## src/rtl/sseg_pkg.sv

```systemverilog
// sseg_pkg: shared types for the seven-segment scan front end.
package sseg_pkg;
    localparam int DIGITS = 4;
    typedef logic [1:0] digit_sel_t;
    typedef struct packed {
        logic [15:0] data;
        logic        hex_dec;
        logic        sign;
    } disp_word_t;
endpackage

```

## src/rtl/sseg_scan_ctrl_refresh_counter.sv

```systemverilog
// refresh_counter: tick and digit counters, with the per-digit wrap strobe and the frame boundary.
module refresh_counter
    import sseg_pkg::*;
#(
    parameter int TICKS = 100000
) (
    input  logic       clk,
    input  logic       rst_n,
    output digit_sel_t digit_sel,
    output logic       wrap,
    output logic       fb
);
    localparam int CNT_W = (TICKS > 1) ? $clog2(TICKS) : 1;
    logic [CNT_W-1:0] tick_cnt;
    assign wrap = tick_cnt == CNT_W'(TICKS - 1);
    assign fb = wrap && digit_sel == digit_sel_t'(DIGITS - 1);
    always_ff @(posedge clk or negedge rst_n) begin
        if (!rst_n) begin
            tick_cnt  <= '0;
            digit_sel <= '0;
        end else begin
            tick_cnt <= wrap ? '0 : tick_cnt + 1'b1;
            if (wrap) digit_sel <= digit_sel + 1'b1;
        end
    end
endmodule

```

## src/rtl/sseg_scan_ctrl.sv

```systemverilog
// sseg_scan_ctrl: digit scan plus a one-deep pending word applied only at frame boundaries.
// Optional PWM dimming via SSEG_SCAN_DIM_EN (adds duty input, drives blank).
module sseg_scan_ctrl
    import sseg_pkg::*;
#(
    parameter int TICKS = 100000
) (
    input  logic        clk,
    input  logic        rst_n,
    input  logic [15:0] in_data,
    input  logic        in_hex_dec,
    input  logic        in_sign,
    input  logic        in_valid,
    output logic        in_ready,
    output logic [15:0] data,
    output logic        hex_dec,
    output logic        sign,
    output digit_sel_t  digit_sel,
    output logic        frame_start,
`ifdef SSEG_SCAN_DIM_EN
    input  logic [4:0]  duty,
`endif
    output logic        blank
);
    disp_word_t pend, disp;
    logic pend_full, fb, wrap_unused;

    refresh_counter #(.TICKS(TICKS)) u_cnt (
        .clk(clk),
        .rst_n(rst_n),
        .digit_sel(digit_sel),
        .wrap(wrap_unused),
        .fb(fb)
    );

    assign in_ready = ~pend_full;
    assign data = disp.data;
    assign hex_dec = disp.hex_dec;
    assign sign = disp.sign;

    // apply has priority; at fb with a pending word in_ready is low, so no accept collides
    always_ff @(posedge clk or negedge rst_n) begin
        if (!rst_n) begin
            pend        <= '0;
            disp        <= '0;
            pend_full   <= 1'b0;
            frame_start <= 1'b0;
        end else begin
            frame_start <= fb;
            if (fb && pend_full) begin
                disp      <= pend;
                pend_full <= 1'b0;
            end else if (in_valid && in_ready) begin
                pend      <= '{data: in_data, hex_dec: in_hex_dec, sign: in_sign};
                pend_full <= 1'b1;
            end
        end
    end

`ifdef SSEG_SCAN_DIM_EN
    logic [3:0] pwm_cnt;
    always_ff @(posedge clk or negedge rst_n) begin
        if (!rst_n) begin
            pwm_cnt <= '0;
            blank   <= 1'b0;
        end else begin
            pwm_cnt <= pwm_cnt + 1'b1;
            blank   <= {1'b0, pwm_cnt} >= duty;
        end
    end
`else
    assign blank = 1'b0;
`endif
endmodule

```

## config.mk

```make
export PLATFORM = ihp-sg13g2
export DESIGN_NAME = sseg_scan_ctrl
export DESIGN_NICKNAME = d
export VERILOG_FILES = /design/src/rtl/sseg_pkg.sv /design/src/rtl/sseg_scan_ctrl_refresh_counter.sv /design/src/rtl/sseg_scan_ctrl.sv
export SDC_FILE = /design/constraint.sdc
export NUM_CORES = 1
export LEC_CHECK = 0
export ABC_AREA = 1
export ABC_CLOCK_PERIOD_IN_PS = 1600
export BUFFER_PORTS_ARGS = -buffer_cell sg13g2_buf_2
export CORE_UTILIZATION = 50
export CTS_CLUSTER_DIAMETER = 120
export DETAILED_ROUTE_END_ITERATION = 16
export GPL_ROUTABILITY_DRIVEN = 0
export PLACE_DENSITY_LB_ADDON = 0.05
export SLEW_MARGIN = 20
export SYNTH_ARGS = -nofsm -noshare
export SYNTH_HDL_FRONTEND = slang
export SYNTH_HIERARCHICAL = 1
export SYNTH_SLANG_ARGS = --single-unit
```

## constraint.sdc

```tcl
create_clock -name clk -period 1.6 [get_ports clk]
set_clock_uncertainty 0.15 [all_clocks]
set_input_delay 0.08 -clock clk [delete_from_list [all_inputs] [get_ports clk]]
set_output_delay 0.08 -clock clk [all_outputs]
set_load 0.005 [all_outputs]
```

==> flow_summary.rst, run 1 <==
.. list-table::
   :header-rows: 1

   * - Metric
     - Value
   * - Status
     - finished with violations
   * - Failing checks
     - max-fanout violations
   * - CTS max path bufs
     - 2
   * - Category of the worst setup path capture point
     - register
   * - Max-fanout violation count
     - 1
   * - DPL Wire Length
     - 5540 um
   * - Diode insertion count for antenna repair
     - 0
   * - First-pass iteration count of the detailed router
     - 4
   * - Overall die width
     - 132 um
   * - Number of clock buffers inserted by TritonCTS
     - 17
   * - Leakage power
     - 229 nW
   * - Total cell area at the placement stage
     - 5180 um^2
   * - Total DRC errors in the routed layout
     - 0
   * - Area inside the core boundary
     - 9120 um^2
   * - Die height
     - 132 um
   * - Vias per cell
     - 5.26
   * - Cell taking the most area after synthesis
     - dfrbpq_1
   * - Final Hold Slack
     - 123 ps
   * - CTS Root Cell
     - buf_4
   * - Combined area of all synthesized cells
     - 4710 um^2
   * - Syn. warnings
     - 4
   * - Arrival time of data at the critical path endpoint
     - 1560 ps
   * - Count of state elements after synthesis
     - 57
   * - Slew Limit Headroom
     - 91.2%
   * - First-pass GRT wire length
     - 12,500 um
   * - Overall global routing resource usage
     - 6.59%
   * - Achievable frequency
     - 0.667 GHz
   * - Max-cap check violation count
     - 0
   * - CTS H-Tree Depth
     - 4
   * - Number of instances in the synthesized netlist
     - 258
   * - Final antenna-violating net count
     - 0
   * - Worst path max stage delay
     - 190 ps
   * - Most used DFF post-synth
     - dfrbpq_1
   * - Average instance area after synthesis
     - 18.3 um^2
   * - Standard-cell rows
     - 25
   * - Standard cell with the maximum stage delay on the critical path
     - dfrbpq_1
   * - Growth of design area from synthesis to finish
     - 31.5%
   * - Post-synth net total
     - 279
   * - Distinct cell type count of the synthesized netlist
     - 23
   * - Overall overflow remaining after global route
     - 0
   * - Largest fanout of any net on the critical path
     - 7
   * - Final Power
     - 3.16 mW
   * - Final WS setup
     - 100 ps
   * - Cell area after layout
     - 6200 um^2
   * - Max-slew violation count
     - 0
   * - Transition time of the tightest slew-check pin
     - 220 ps
   * - WS Path Type
     - register to register
   * - Number of global-route vias before repair
     - 2,038
   * - Portion of the post-synthesis area used by sequential elements
     - 59.3%
   * - Number of antenna violations at the first check in global routing
     - 0
   * - Vias after detailed routing
     - 2,019
   * - Number of buffer and inverter stages on the critical path
     - 4
   * - Commonest cells in the netlist
     - 57 x dfrbpq_1, 45 x nand2_1, 42 x nand3_1
   * - Leading cell types by total area after synthesis
     - dfrbpq_1 59%, nand2_2 9.2%, nand3_1 8.1%, nand2_1 6.9%, xnor2_1 2.5%
   * - Class of the worst hold path
     - register to register
   * - Largest net degree at the start of global routing
     - 17
   * - Count of port buffers added during placement
     - 42
   * - Final setup violation count
     - 0
   * - Most common cell in the netlist
     - dfrbpq_1
   * - Sum of negative setup slack
     - 0 ps
   * - Tap Count
     - 0
   * - Post-route fraction of the period consumed by the critical path
     - 93.7%
   * - Portion of synthesized cell area occupied by the leading cell type
     - 59.3%
   * - TritonCTS clock tree
     - done
   * - Worst endpoint required time
     - 1660 ps
   * - Number of clock sinks
     - 57
   * - Routed wire length
     - 7900 um
   * - Share of post-route cells with drive strength above 1
     - 31.0%
   * - Most Frequent Cell on Critical Path
     - nand2_1
   * - IR drop worst, VDD
     - 0.00753 V
   * - Clk slew on worst S/H paths
     - 30 ps
   * - Number of nets in the layout
     - 400
   * - Setup Slack @ Placement
     - 12.4 ps
   * - Count of fill cells added during filler insertion
     - 432
   * - DR iter-0 viols
     - 154
   * - Clock latency on the worst-skew pair
     - 330 ps
   * - Kind of start point of the critical path
     - register
   * - Sequence of cells on the critical path
     - inv_1 -> nand3_1 -> nor4_2 -> nand2_1 -> inv_1 -> nand2_2 -> nor2b_2 -> buf_8 -> nand2_2 -> buf_2 -> nand2_1 -> nand2_1
   * - DR WL/cell
     - 20.6 um
   * - Number of top-level pins
     - 44
   * - Critical path's top delay family
     - simple AND/OR/NAND/NOR gates
   * - Die area
     - 17,400 um^2
   * - Initial core utilization
     - 51.7%
   * - Post-layout minimum cycle time
     - 1500 ps
   * - Power per unit of standard cell area
     - 510 nW/um^2
   * - Endpoints failing hold
     - 0
-- path summary, 6_finish.rpt --
path | startpoint | to | slack [ps] | cells past startpoint
worst min-delay path | u_cnt/tick_cnt[0] | u_cnt/tick_cnt[0] | 120 | 1
max in group asynchronous | rst_n | sign | 600 | 4
worst max register to register | u_cnt/tick_cnt[13] | data[1] | 100 | 12
min in group asynchronous | rst_n | data[10] | 210 | 2
worst min register to register | u_cnt/tick_cnt[0] | u_cnt/tick_cnt[0] | 120 | 1
worst max-delay path | u_cnt/tick_cnt[13] | data[1] | 100 | 12
-- flip-flops by register name, summed over array words and instances, names as in the netlist --
register	cells
pend	18
u_cnt/tick_cnt	17
data	16
u_cnt/digit_sel	2
frame_start	1
hex_dec	1
pend_full	1
sign	1
-- timing repair --
| item | 4_1_cts | 5_1_grt |
|---|---|---|
| hold buffers | 30 | 0 |
| setup buffers | 0 | 8 |
| setup endpoints to repair | 0 | 21 |
| hold endpoints to repair | 23 | 0 |
| resized for setup | 0 | 10 |
-- power breakdown --
group | internal, mW | total, mW | switching, mW
logic | 0.0426 | 0.0740 | 0.0314
clock network | 0.764 | 1.17 | 0.407
registers | 1.91 | 1.91 | 0
total | 2.72 | 3.16 | 0.438
-- cells in the final DEF (no fill, tap or decap) --
| cell | instances |
|---|---|
| a21oi_1 | 3 |
| and2_1 | 1 |
| buf_1 | 34 |
| buf_2 | 46 |
| buf_4 | 2 |
| buf_8 | 18 |
| dfrbpq_1 | 56 |
| dfrbpq_2 | 1 |
| dlygate4sd3_1 | 30 |
| inv_1 | 26 |
| nand2_1 | 43 |
| nand2_2 | 42 |
| nand3_1 | 42 |
| nand4_1 | 5 |
| nor2_1 | 10 |
| nor2_2 | 2 |
| nor2b_2 | 1 |
| nor3_1 | 3 |
| nor3_2 | 6 |
| nor4_1 | 1 |
| nor4_2 | 1 |
| o21ai_1 | 1 |
| tielo | 1 |
| xnor2_1 | 8 |
| xor2_1 | 1 |
-- stage by stage --
step / cells / util (%)
2_1_floorplan: 258 / -
3_3_place_gp: 322 / 56.8
3_5_place_dp: 322 / 56.8
4_1_cts: 376 / 66.9
5_1_grt: 384 / 68.0
6_report: 384 / 68.0
-- area by class of cell --
class                      instances  area (um^2)  area share (%)
clock buffer                      17          392            6.33
clock inverter                     7         38.1           0.615
inverter                          19          103            1.67
multi-input combinational        170         1650            26.6
sequential                        57         2790            45.1
tie                                1         7.26           0.117
timing repair buffer             113         1220            19.6
-- routing by layer --
metal	vias to the layer above	wire length (um)	global-route usage [%]	share of wire, %
Metal3	28	3000	9.42	38
Metal2	864	4750	18.1	60
Metal5	-	0	0	0
Metal1	1127	-	-	-
Metal4	0	147	0	1.9
-- logic make-up after synthesis --
family | share of synthesized area, %
DFF | 59.3
other | 0.154
AOI/OAI and AO/OA | 0.770
buffers and inverters | 6.20
xor gates and xnor gates | 2.77
and+or+nand+nor | 30.8
-- worst register-to-register path: stages, from the launching register on --
cell,delay [ps]
dfrbpq_1,190
inv_1,80
nand3_1,140
nor4_2,180
nand2_1,90
inv_1,60
nand2_2,70
nor2b_2,80
buf_8,100
nand2_2,60
buf_2,110
nand2_1,40
nand2_1,40
No activity file was read; power rests on OpenSTA's default activity.
==> run 2: changes to the inputs <==
--- a/config.mk
+++ b/config.mk
@@ -5,8 +5,6 @@
 export SDC_FILE = /design/constraint.sdc
 export NUM_CORES = 1
 export LEC_CHECK = 0
-export ABC_AREA = 1
-export ABC_CLOCK_PERIOD_IN_PS = 1600
 export BUFFER_PORTS_ARGS = -buffer_cell sg13g2_buf_2
 export CORE_UTILIZATION = 50
 export CTS_CLUSTER_DIAMETER = 120
==> run 2 against run 1 <==
Against the previous run:
- the run still ends with max-fanout violations unresolved
- sequential cell count did not move
- highest routed layer unchanged
- sequential share of layout area rose by 4.5 points
- combinational power rose by 21%
- clock-buffer cell count did not move
- largest power group unchanged
- wire length fell by 9.6%
==> flow_summary.rst, run 2 <==
.. list-table::
   :header-rows: 1

   * - Metric
     - Value
   * - Endpoint of the most critical setup path
     - data[12]
   * - Setup repair after global routing missed its margin
     - false
   * - Gates resized, CTS repair
     - 0 (unchanged)
   * - Comb pwr share
     - 2.8% (+0.5 points)
   * - Die height
     - 129 um (-2.3%)
   * - Post-synth net total
     - 196 (-30%)
   * - Leading cell types by total area after synthesis
     - dfrbpq_1 63%, mux2_1 11%, mux2_2 4.1%, xnor2_1 3.6%, buf_8 2.1%
   * - Number of clock sinks
     - 57 (unchanged)
   * - Worst path max stage delay
     - 240 ps (+50 ps)
   * - Transition time of the tightest slew-check pin
     - 247 ps (+26.8 ps)
   * - Status
     - finished with violations
   * - Max reg flops
     - 18 (unchanged)
   * - DPL Wire Length
     - 5230 um (-5.7%)
   * - Standard-cell rows
     - 24 (-4.0%)
   * - Vias after detailed routing
     - 1,631 (-19%)
   * - Overall die width
     - 129 um (-2.3%)
   * - Combined area of all synthesized cells
     - 4420 um^2 (-6.3%)
   * - Largest net degree at the start of global routing
     - 17 (unchanged)
   * - Post-route fraction of the period consumed by the critical path
     - 92.7% (-1.0 points)
   * - Routed wire length
     - 7140 um (-9.6%)
   * - Distinct cell type count of the synthesized netlist
     - 29 (+26%)
   * - Number of clock buffers inserted by TritonCTS
     - 17 (unchanged)
   * - Post-layout minimum cycle time
     - 1480 ps (-16.3 ps)
   * - Cell depth of the worst flop-to-flop path
     - 7 (-5)
   * - Commonest cells in the netlist
     - 57 x dfrbpq_1, 27 x mux2_1, 11 x xnor2_1
   * - DR iter-0 viols
     - 121 (-21%)
   * - Average instance area after synthesis
     - 25.2 um^2 (+38%)
   * - Largest fanout of any net on the critical path
     - 8 (+1)
   * - Vias per cell
     - 5.80 (+10%)
   * - Share of post-route cells with drive strength above 1
     - 27.4% (-3.6 points)
   * - CTS Root Cell
     - buf_4
   * - Number of nets in the layout
     - 297 (-26%)
   * - Slew Limit Headroom
     - 90.1% (-1.1 points)
   * - Total cell area at the placement stage
     - 4820 um^2 (-6.9%)
   * - Worst Min Path Start
     - in_valid
   * - Max-fanout violation count
     - 1 (unchanged)
   * - Final setup violation count
     - 0 (unchanged)
   * - Share of total power in the clock network
     - 36.6% (-0.5 points)
   * - Max-slew violation count
     - 0 (unchanged)
   * - Sequence of cells on the critical path
     - or4_1 -> nor4_2 -> and2_1 -> and3_1 -> nand2_2 -> buf_4 -> mux2_1
   * - Sequential share of power
     - 60.6% (about the same)
   * - Kind of start point of the critical path
     - register
   * - Cell count after placement
     - 233 (-28%)
   * - Number of global-route vias before repair
     - 1,776 (-13%)
   * - Achievable frequency
     - 0.674 GHz (+1.1%)
   * - Cell area after layout
     - 5630 um^2 (-9.1%)
   * - Beginning of the critical path
     - u_cnt/tick_cnt[8]
   * - Sum of negative setup slack
     - 0 ps (unchanged)
   * - Overall overflow remaining after global route
     - 0 (unchanged)
   * - TritonCTS clock tree
     - done
   * - Count of port buffers added during placement
     - 42 (unchanged)
   * - First-pass iteration count of the detailed router
     - 4 (unchanged)
   * - Portion of synthesized cell area occupied by the leading cell type
     - 63.2% (+4.0 points)
   * - Clock latency on the worst-skew pair
     - 320 ps (about the same)
   * - Worst endpoint required time
     - 1660 ps (about the same)
   * - Count of state elements after synthesis
     - 57 (unchanged)
   * - Most common cell after layout, fill and taps aside
     - dfrbpq_1
   * - Power per unit of standard cell area
     - 569 nW/um^2 (+12%)
   * - Reg-to-reg startpoint
     - u_cnt/tick_cnt[8]
   * - WS Path Type
     - register to register
   * - Growth of design area from synthesis to finish
     - 27.6%
   * - First-pass GRT wire length
     - 11,400 um (-8.8%)
   * - Number of top-level pins
     - 44 (unchanged)
   * - Final antenna-violating net count
     - 0 (unchanged)
   * - Net Sw Power
     - 447 uW (+2.1%)
   * - Clk slew on worst S/H paths
     - 30 ps (about the same)
   * - Tap Count
     - 0 (unchanged)
   * - Final Hold Slack
     - 112 ps (-11.1 ps)
   * - Internal power
     - 2.76 mW (+1.3%)
   * - Number of antenna violations at the first check in global routing
     - 0 (unchanged)
   * - Area inside the core boundary
     - 8490 um^2 (-6.9%)
   * - Category of the worst setup path capture point
     - register
   * - IR drop worst, VDD
     - 0.00456 V (-39%)
   * - Arrival time of data at the critical path endpoint
     - 1540 ps (-20 ps)
   * - Die area
     - 16,600 um^2 (-4.6%)
   * - Leakage power
     - 224 nW (-2.2%)
   * - Biggest register
     - pend
   * - CTS H-Tree Depth
     - 4 (unchanged)
   * - Overall global routing resource usage
     - 6.42% (-0.17 points)
   * - Syn. warnings
     - 4 (unchanged)
   * - Most common cell in the netlist
     - dfrbpq_1
   * - Initial core utilization
     - 52.0% (+0.33 points)
   * - Endpoints failing hold
     - 0 (unchanged)
   * - Max-cap check violation count
     - 0 (unchanged)
   * - Commonest cells after routing, fill and taps aside
     - 57 x dfrbpq_1, 44 x buf_2, 27 x mux2_1
   * - Portion of the post-synthesis area used by sequential elements
     - 63.2% (+4.0 points)
   * - Diode insertion count for antenna repair
     - 0 (unchanged)
   * - R2R Path End
     - data[12]
   * - Total DRC errors in the routed layout
     - 0 (unchanged)
   * - Failing checks
     - max-fanout violations
   * - Standard cell with the maximum stage delay on the critical path
     - or4_1
   * - Worst reg-to-reg setup slack
     - 120 ps (+20 ps)
   * - CTS max path bufs
     - 2 (unchanged)
   * - Cell taking the most area after synthesis
     - dfrbpq_1
   * - DR WL/cell
     - 25.4 um (+23%)
   * - Non-filler instance count after layout
     - 281 (-27%)
   * - Switching share of total power
     - 14.0% (+0.089 points)
   * - Class of the worst hold path
     - primary input to register
   * - Number of instances in the synthesized netlist
     - 175 (-32%)
   * - Count of fill cells added during filler insertion
     - 389 (-10%)
   * - Most used DFF post-synth
     - dfrbpq_1
==> run 2: cell types whose count changed in the layout (fill, tap and decap cells not counted), sizes merged, moves of 7 or more <==
cell / change
buf: -17
dlygate4sd3: -7
inv: -12
mux2: +36
nand2: -78
nand3: -36
==> run 2: cell families (layout without fill, tap and decap cells) <==
family                    count (synthesis)  count (layout)  synth area share [%]
AOI/OAI and AO/OA                         5               5                  1.11
and+or+nand+nor                          47              47                  10.9
muxes                                    36              36                  15.2
other                                     1               1                 0.164
xor gates and xnor gates                 15              15                  4.93
DFF                                      57              57                  63.2
buffers and inverters                    14             120                  4.52
==> run 2: worst min path at each step <==
stage | to | slack (ps) | cells after the start
after global routing | pend_full | 120 | 4
after floorplan | data[0] | 30 | 0
after global placement | pend[4] | 120 | 2
after CTS | pend_full | 110 | 4
final | pend_full | 110 | 4
after detailed placement | pend[7] | 120 | 2
==> run 2: final cells by class <==
class | count | area (um^2) | share of cell area (%)
inverters | 7 | 38.1 | 0.676
multi-input cells | 103 | 1420 | 25.2
tie cells | 1 | 7.26 | 0.129
flip-flops and latches | 57 | 2790 | 49.6
clock inverters | 7 | 38.1 | 0.676
repair buffers | 89 | 949 | 16.8
clock buffers | 17 | 392 | 6.96
==> run 2: layer usage <==
| layer | GRT usage, % | wire, um |
|---|---|---|
| Metal2 | 15.9 | 4050 |
| Metal3 | 10.4 | 3010 |
| Metal4 | 0.115 | 81 |
| Metal5 | 0 | 0 |
==> run 2: worst max-delay path, delay by kind of cell (launching register included) <==
| kind | cells | cell delay, ps |
|---|---|---|
| AND/OR/NAND/NOR | 5 | 730 |
| flip-flops | 1 | 210 |
| multiplexers | 1 | 140 |
| buffers and inverters | 1 | 120 |
==> run 2: timing repair <==
action | in CTS | in global routing
setup endpoints to repair | 0 | 15
endpoints found under the hold margin | 26 | 0
hold buffers | 23 | 0
setup buffers | 0 | 1
==> run 2: power groups by stage <==
stage | Sequential, mW | Clock [mW] | Combinational [mW]
after floorplan | 1.96 | 0 | 0.0147
after global placement | 1.96 | 0 | 0.0532
after detailed placement | 1.96 | 0 | 0.0553
after CTS | 1.94 | 1.19 | 0.0901
after global routing | 1.94 | 1.26 | 0.0970
final | 1.94 | 1.17 | 0.0898
==> run 2: per-stage QoR <==
step                      setup WS (ps)  power [mW]  utilization [%]
after CTS                          78.8        3.22             66.3
after floorplan                    54.5        1.97                -
after global placement              129        2.01             56.8
final                               116        3.20             66.3
after detailed placement            101        2.02             56.8
after global routing               14.9        3.30             66.3
